File: src/rtl/unreorder_channel_pkg.sv
// Shared types and constants for the short-block unreorder stage:
// block modes, FSM states, band ranges and granule geometry.
package unreorder_channel_pkg;

  localparam int GRANULE_LINES    = 576;
  localparam int CB_W             = 5;
  localparam int WIDTH_W          = 8;
  localparam int SHORT_BANDS      = 13;
  localparam int MIXED_SHORT_BAND = 3;
  localparam int MIXED_START_LINE = 36;

  localparam logic [CB_W-1:0] SHORT_CB_FIRST = 5'd0;
  localparam logic [CB_W-1:0] SHORT_CB_STOP  = 5'd13;
  localparam logic [CB_W-1:0] MIXED_CB_FIRST = 5'd8;
  localparam logic [CB_W-1:0] MIXED_CB_STOP  = 5'd18;

  typedef enum logic [1:0] {
    MODE_SHORT = 2'd0,
    MODE_MIXED = 2'd1,
    MODE_LONG  = 2'd2
  } block_mode_t;

  typedef enum logic [3:0] {
    IDLE, COPY_P1, COPY_P2, COPY, REORDER_START, CB_WAIT,
    OFFSET_INIT, RD_FIRST, STREAM, OFFSET_INCR, CB_INCR, DONE
  } state_t;

  function automatic block_mode_t decode_mode(input logic       window_switching,
                                              input logic [1:0] block_type,
                                              input logic       mixed);
    if (window_switching && block_type == 2'd2)
      return mixed ? MODE_MIXED : MODE_SHORT;
    return MODE_LONG;
  endfunction

endpackage

File: src/rtl/rom_scalefac_width.sv
// Short-block scalefactor band width ROM, registered output (one cycle latency).
// Mixed mode indexes cb 8..17 onto short bands 3..12.
module rom_scalefac_width
  import unreorder_channel_pkg::*;
(
  input  logic               clk,
  input  logic               enable,
  input  block_mode_t        mode,
  input  logic [1:0]         sampling_frequency,
  input  logic [CB_W-1:0]    cb,
  output logic [WIDTH_W-1:0] width
);

  // Band widths packed band 0 at the LSB: 44.1 kHz, 48 kHz, 32 kHz.
  localparam logic [8*SHORT_BANDS-1:0] WIDTHS_FS0 =
    {8'd56, 8'd30, 8'd22, 8'd18, 8'd14, 8'd12, 8'd10, 8'd8, 8'd6, 8'd4, 8'd4, 8'd4, 8'd4};
  localparam logic [8*SHORT_BANDS-1:0] WIDTHS_FS1 =
    {8'd66, 8'd26, 8'd20, 8'd16, 8'd14, 8'd12, 8'd10, 8'd6, 8'd6, 8'd4, 8'd4, 8'd4, 8'd4};
  localparam logic [8*SHORT_BANDS-1:0] WIDTHS_FS2 =
    {8'd12, 8'd42, 8'd34, 8'd26, 8'd20, 8'd16, 8'd12, 8'd8, 8'd6, 8'd4, 8'd4, 8'd4, 8'd4};

  logic [WIDTH_W-1:0] width_tab [0:3][0:SHORT_BANDS-1];
  logic [CB_W-1:0]    band;
  logic [3:0]         band_idx;

  genvar gi;
  generate
    for (gi = 0; gi < SHORT_BANDS; gi++) begin : g_band
      assign width_tab[0][gi] = WIDTHS_FS0[8*gi +: 8];
      assign width_tab[1][gi] = WIDTHS_FS1[8*gi +: 8];
      assign width_tab[2][gi] = WIDTHS_FS2[8*gi +: 8];
      assign width_tab[3][gi] = WIDTHS_FS0[8*gi +: 8];
    end
  endgenerate

  always_comb begin
    band     = (mode == MODE_MIXED) ? cb - MIXED_CB_FIRST + CB_W'(MIXED_SHORT_BAND) : cb;
    band_idx = band[3:0];
  end

  always_ff @(posedge clk) begin
    if (enable)
      width <= (band < CB_W'(SHORT_BANDS)) ? width_tab[sampling_frequency][band_idx]
                                            : WIDTH_W'(1);
  end

endmodule

File: src/rtl/unreorder_channel.sv
// Re-orders one channel from window-interleaved to band/window order (inverse of short-block reorder).
// Optional UNREORDER_WRITE_COUNT_EN adds a write_count output.
module unreorder_channel
  import unreorder_channel_pkg::*;
#(
  parameter int DATA_W = 18,
  parameter int ADDR_W = 10
) (
  input  logic              clk,
  input  logic              rst,
  output logic [ADDR_W-1:0] granule_read_addr,
  input  logic [DATA_W-1:0] granule_read_data,
  output logic              granule_write_enable,
  output logic [ADDR_W-1:0] granule_write_addr,
  output logic [DATA_W-1:0] granule_write_data,
  input  logic [1:0]        header_sampling_frequency,
  input  logic [1:0]        sideinfo_block_type,
  input  logic              sideinfo_window_switching_flag,
  input  logic              sideinfo_mixed_block_flag,
  input  logic              channel_ready,
  output logic              channel_done
`ifdef UNREORDER_WRITE_COUNT_EN
  ,
  output logic [9:0]        write_count
`endif
);

  localparam logic [ADDR_W-1:0] LAST_LINE = ADDR_W'(GRANULE_LINES - 1);

  state_t             state_reg, state_next;
  block_mode_t        mode;
  logic [WIDTH_W-1:0] cb_width;

  logic [ADDR_W-1:0]  rd_addr_reg, rd_addr_next;
  logic               wr_en_reg, wr_en_next;
  logic [ADDR_W-1:0]  wr_addr_reg, wr_addr_next;
  logic [DATA_W-1:0]  wr_data_reg, wr_data_next;
  logic [ADDR_W-1:0]  copy_cnt_reg, copy_cnt_next;
  logic [ADDR_W-1:0]  scale_reg, scale_next;
  logic [ADDR_W-1:0]  base_reg, base_next;
  logic [ADDR_W-1:0]  src_reg, src_next;
  logic [1:0]         offset_reg, offset_next;
  logic [WIDTH_W-1:0] cnt_reg, cnt_next;
  logic [CB_W-1:0]    cb_reg, cb_next;
  logic [CB_W-1:0]    cb_stop_reg, cb_stop_next;

  assign mode = decode_mode(sideinfo_window_switching_flag, sideinfo_block_type,
                            sideinfo_mixed_block_flag);

  rom_scalefac_width u_width_rom (
    .clk                (clk),
    .enable             (state_reg == CB_WAIT),
    .mode               (mode),
    .sampling_frequency (header_sampling_frequency),
    .cb                 (cb_reg),
    .width              (cb_width)
  );

  always_ff @(posedge clk or negedge rst) begin
    if (!rst) state_reg <= IDLE;
    else      state_reg <= state_next;
  end

  always_comb begin
    state_next = state_reg;
    case (state_reg)
      IDLE:          if (channel_ready) state_next = COPY_P1;
      COPY_P1:       state_next = COPY_P2;
      COPY_P2:       state_next = COPY;
      COPY:          if (copy_cnt_reg == LAST_LINE)
                       state_next = (mode == MODE_LONG) ? DONE : REORDER_START;
      REORDER_START: state_next = CB_WAIT;
      CB_WAIT:       state_next = OFFSET_INIT;
      OFFSET_INIT:   state_next = RD_FIRST;
      RD_FIRST:      state_next = STREAM;
      STREAM:        if (cnt_reg + WIDTH_W'(1) == cb_width) state_next = OFFSET_INCR;
      OFFSET_INCR:   state_next = (offset_reg != 2'd2) ? OFFSET_INIT : CB_INCR;
      CB_INCR:       state_next = (cb_reg + CB_W'(1) < cb_stop_reg) ? CB_WAIT : DONE;
      DONE:          state_next = IDLE;
      default:       state_next = IDLE;
    endcase
  end

  always_comb begin
    rd_addr_next  = rd_addr_reg;
    wr_en_next    = 1'b0;
    wr_addr_next  = wr_addr_reg;
    wr_data_next  = wr_data_reg;
    copy_cnt_next = copy_cnt_reg;
    scale_next    = scale_reg;
    base_next     = base_reg;
    src_next      = src_reg;
    offset_next   = offset_reg;
    cnt_next      = cnt_reg;
    cb_next       = cb_reg;
    cb_stop_next  = cb_stop_reg;
    case (state_reg)
      IDLE:    if (channel_ready) copy_cnt_next = '0;
      COPY_P1: rd_addr_next = '0;
      COPY_P2: rd_addr_next = ADDR_W'(1);
      COPY: begin
        // Read data always belongs to the address one ahead of copy_cnt minus one.
        wr_en_next    = 1'b1;
        wr_addr_next  = copy_cnt_reg;
        wr_data_next  = granule_read_data;
        copy_cnt_next = copy_cnt_reg + ADDR_W'(1);
        rd_addr_next  = (rd_addr_reg == LAST_LINE) ? rd_addr_reg : rd_addr_reg + ADDR_W'(1);
      end
      REORDER_START: begin
        if (mode == MODE_MIXED) begin
          scale_next   = ADDR_W'(MIXED_START_LINE);
          cb_next      = MIXED_CB_FIRST;
          cb_stop_next = MIXED_CB_STOP;
        end else begin
          scale_next   = '0;
          cb_next      = SHORT_CB_FIRST;
          cb_stop_next = SHORT_CB_STOP;
        end
      end
      CB_WAIT: begin
        base_next   = scale_reg;
        offset_next = 2'd0;
      end
      OFFSET_INIT: begin
        rd_addr_next = base_reg + ADDR_W'(offset_reg);
        src_next     = base_reg + ADDR_W'(offset_reg) + ADDR_W'(3);
        cnt_next     = '0;
      end
      RD_FIRST: begin
        if (cb_width > WIDTH_W'(1)) begin
          rd_addr_next = src_reg;
          src_next     = src_reg + ADDR_W'(3);
        end
      end
      STREAM: begin
        wr_en_next   = 1'b1;
        wr_addr_next = scale_reg;
        wr_data_next = granule_read_data;
        scale_next   = scale_reg + ADDR_W'(1);
        cnt_next     = cnt_reg + WIDTH_W'(1);
        // One read is already in flight, so only prefetch while two or more lines remain.
        if ((WIDTH_W+1)'(cnt_reg) + (WIDTH_W+1)'(2) < (WIDTH_W+1)'(cb_width)) begin
          rd_addr_next = src_reg;
          src_next     = src_reg + ADDR_W'(3);
        end
      end
      OFFSET_INCR: if (offset_reg != 2'd2) offset_next = offset_reg + 2'd1;
      CB_INCR:     if (cb_reg + CB_W'(1) < cb_stop_reg) cb_next = cb_reg + CB_W'(1);
      default: ;
    endcase
  end

  always_ff @(posedge clk or negedge rst) begin
    if (!rst) begin
      rd_addr_reg  <= '0;
      wr_en_reg    <= 1'b0;
      wr_addr_reg  <= '0;
      wr_data_reg  <= '0;
      copy_cnt_reg <= '0;
      scale_reg    <= '0;
      base_reg     <= '0;
      src_reg      <= '0;
      offset_reg   <= '0;
      cnt_reg      <= '0;
      cb_reg       <= '0;
      cb_stop_reg  <= '0;
    end else begin
      rd_addr_reg  <= rd_addr_next;
      wr_en_reg    <= wr_en_next;
      wr_addr_reg  <= wr_addr_next;
      wr_data_reg  <= wr_data_next;
      copy_cnt_reg <= copy_cnt_next;
      scale_reg    <= scale_next;
      base_reg     <= base_next;
      src_reg      <= src_next;
      offset_reg   <= offset_next;
      cnt_reg      <= cnt_next;
      cb_reg       <= cb_next;
      cb_stop_reg  <= cb_stop_next;
    end
  end

  always_comb begin
    granule_read_addr    = rd_addr_reg;
    granule_write_enable = wr_en_reg;
    granule_write_addr   = wr_addr_reg;
    granule_write_data   = wr_data_reg;
    channel_done         = (state_reg == DONE);
  end

`ifdef UNREORDER_WRITE_COUNT_EN
  // Ten bits wrap modulo 1024 on the two-pass short and mixed jobs.
  logic [9:0] write_count_reg;
  always_ff @(posedge clk or negedge rst) begin
    if (!rst)                                    write_count_reg <= '0;
    else if (state_reg == IDLE && channel_ready) write_count_reg <= '0;
    else if (wr_en_reg)                          write_count_reg <= write_count_reg + 10'd1;
  end
  assign write_count = write_count_reg;
`endif

endmodule

File: config.mk
export PLATFORM = ihp-sg13g2
export DESIGN_NAME = unreorder_channel
export DESIGN_NICKNAME = d
export VERILOG_FILES = /design/src/rtl/unreorder_channel_pkg.sv /design/src/rtl/rom_scalefac_width.sv /design/src/rtl/unreorder_channel.sv
export SDC_FILE = /design/constraint.sdc
export NUM_CORES = 1
export LEC_CHECK = 0
export BUFFER_PORTS_ARGS = -buffer_cell sg13g2_buf_4
export CAP_MARGIN = 30
export CORE_UTILIZATION = 55
export DETAILED_ROUTE_END_ITERATION = 16
export MAX_ROUTING_LAYER = Metal4
export PLACE_DENSITY = 0.83
export SETUP_SLACK_MARGIN = 0.2
export SLEW_MARGIN = 30
export SYNTH_ARGS = -nofsm -noshare
export SYNTH_HDL_FRONTEND = slang
export SYNTH_SLANG_ARGS = --single-unit
File: constraint.sdc
create_clock -name clk -period 2.6 [get_ports clk]
set_clock_uncertainty 0.2 [all_clocks]
set_input_delay 0.52 -clock clk [delete_from_list [all_inputs] [get_ports clk]]
set_output_delay 0.52 -clock clk [all_outputs]
set_load 0.005 [all_outputs]
==> flow_summary.toml <==
[clocking]
cts_buffers = 17
cts_num_sinks = 107
cts_resized = 0
cts_tree = "built"
htreeDepth = 4
ctsRootBufferMaster = "buf_8"
clock_latency_ns = 0.30
cts.clk_slew.worst_paths_ns = 0.03
cts_setup_buffers = 0
cts_hold_buf = 0
cts_buffer_depth = 2

[critical_path]
r2r_setup_slack_ns = 0.41
reg2reg_from = "u_width_rom.width[1]"
crit_path_start_kind = "flip-flop"
crit_chain = "buf_1 -> o21ai_1 -> a21oi_1 -> nor4_2 -> nand4_1 -> a221oi_1 -> buf_1 -> mux2_1"
cp.required_ns = 2.58
critPathTopFamily = "compound AO/OA/AOI/OAI gates"
cpPeakStageDelay_ns = 0.40
crit_arrival_ns = 2.17
cp_slowest_cell = "a221oi_1"
reg2reg_depth = 8
r2r-end = "src_reg[0]"
cp.buffers_inverters = 2
crit_type = "flip-flop to flip-flop"
crit_fanout = 7
end_kind = "flip-flop"
crit_path_frequent_cell = "buf_1"

[detailed_routing]
wire_per_inst_um = 25.84
wl_metal4_um = 1361
drt-total-wl_um = 25580
via_per_inst = 6.796
metal2_length_um = 13860
num_vias = 6728
ant_nets = 0
firstDrtPassIters = 5
drc = 0
drt_iter0_drc = 689
wl_metal3_um = 10360

[timing]
fin_setup_tns_ns = 0
fanout_violations = 1
drv_slew = 0
hold_viol = 0
rsz0062_at_grt = "false"
period_needed_ns = 2.192
clock.fmax_ghz = 0.4562
worstMarginPinSlew_ns = 0.4143
setup_violations = 0
min_period_over_period_pct = 84.31
slew_headroom_pct = 83.48

[run_status]
failed_checks = "max-fanout violations"
status = "finished, violations left"

[synthesis]
ys_warn_count = 1
synthTopCellsByArea = "dfrbpq_1 40%, o21ai_1 9.2%, mux2_1 5.3%, a21oi_1 5.0%, nand2_1 4.9%"
ys_types = 36
yosysMostFrequentCell = "o21ai_1"
ys.flop_type = "dfrbpq_1"
syn_avg_cell_area_um2 = 14.43
yosys_register_bits = 107
synth_area_leader_cell = "dfrbpq_1"
yosys-top-cells-count = "132 x o21ai_1, 107 x dfrbpq_1, 87 x nand2_1"
synth_top_cell_area_share_pct = 40.33
postSynthCellCount = 901
synth_seq_area_share_pct = 40.33
syn_area_um2 = 13000

[die]
core_area_um2 = 23150
die_w_um = 188.7
rows = 40
die_height_um = 188.7
initial_core_util_pct = 56.14
io_pins = 67
num_tap_cells = 0
die_area_um2 = 35620

[layout]
drive_gt1_share_pct = 9.192
insertedDiodeCount = 0
area_growth_pct = 11.99
final_area_um2 = 14560
largest_register_ffs = 18
finalNetCount = 1014

[power_and_ir_drop]
cellPowerDensity_nw_per_um2 = 507.3
vdd_ir_drop_max_v = 0.007586
leakage_nw = 628.4

[grt]
groute.usage.overall_pct = 13.51
grt_pass1_vias = 6492
grt_pass1_wl_um = 41760
grt_max_degree = 17
gr-total-overflow = 0
antenna_found_initial = 0

[min_path]
min_path_type = "flip-flop to flip-flop"
holdPathStages = 2
min_to = "base_reg[2]"
min_from = "base_reg[2]"

[placement]
io_buffers = 66
place.gp.congestion = 0.5907
dp_hpwl_um = 19720
dpl_cell_area_um2 = 13780

[run]
maxCapViolCount = 0
## logic make-up (layout without fill, tap and decap cells)
logic type                Yosys count  count (layout)  synth area share [%]
AOI/OAI and AO/OA                 275             275                 21.10
xor gates and xnor gates           27              27                 3.015
buffers and inverters             126             209                 8.027
DFF                               107             107                 40.33
other                               1               7               0.05584
and+or+nand+nor                   327             327                 22.17
muxes                              38              38                 5.305
## worst max path at each step
stage	from	end	slack, ns	cells after the start
final	u_width_rom.width[1]	src_reg[0]	0.41	8
after global routing	u_width_rom.width[1]	src_reg[2]	0.32	9
after CTS	u_width_rom.width[1]	src_reg[0]	0.47	8
after detailed placement	sideinfo_block_type[0]	u_width_rom.width[2]	0.45	10
after global placement	sideinfo_block_type[0]	u_width_rom.width[2]	0.51	10
after floorplan	sideinfo_block_type[0]	u_width_rom.width[5]	0.71	9
## through the flow
step | worst slack, ns | hold slack (ns) | total power [mW] | util [%] | instances
6_report | 0.4079 | 0.09041 | 7.385 | 62.88 | 990
5_1_grt | 0.3175 | 0.1037 | 7.786 | 62.88 | 990
4_1_cts | 0.4687 | 0.09041 | 7.383 | 62.88 | 990
3_5_place_dp | 0.4530 | 0.08174 | 5.955 | 59.52 | 968
3_3_place_gp | 0.5052 | 0.06962 | 5.882 | 59.52 | 968
2_1_floorplan | 0.7112 | 0.06035 | 5.228 | - | 907
## report_power, final
group / switching, mW / internal (mW) / total, mW
clock network: 0.472 / 0.927 / 1.40
logic: 1.45 / 1.20 / 2.66
registers: 0.332 / 3.00 / 3.33
## cell type report
cell class / count / area [um2]
inverter: 33 / 179.6
clock buffer: 17 / 749.3
timing repair buffer: 154 / 1602
clock inverter: 5 / 27.22
multi-input combinational: 667 / 6706
fill: 1176 / 8595
sequential: 107 / 5242
tie: 7 / 50.80
## routing by layer
metal | GRT usage, % | up-vias | share of wire, %
Metal5 | - | - | 0
Metal4 | 0.3643 | 0 | 5.3
Metal1 | - | 3399 | -
Metal3 | 13.54 | 254 | 40
Metal2 | 26.60 | 3075 | 54
## layout by cell type (no fill, tap or decap), drive strengths merged, types with 15 or more instances in the layout
master and n:
a21o 29, a21oi 71, a221oi 18, a22oi 25, and2 20, buf 171, dfrbpq 107, inv 38
mux2 38, nand2 88, nand2b 19, nand3 35, nand3b 15, nor2 68, nor2b 15, nor3 22
o21ai 132, xnor2 15
## worst reg2reg max path: cells and delay by family (launching register included)
family	cells	stage delay, ns
AO/OA/AOI/OAI	3	0.74
buffers and inverters	2	0.38
flip-flops	1	0.21
multiplexers	1	0.19
AND/OR/NAND/NOR	2	0.37
No activity file was read; power rests on OpenSTA's default activity.
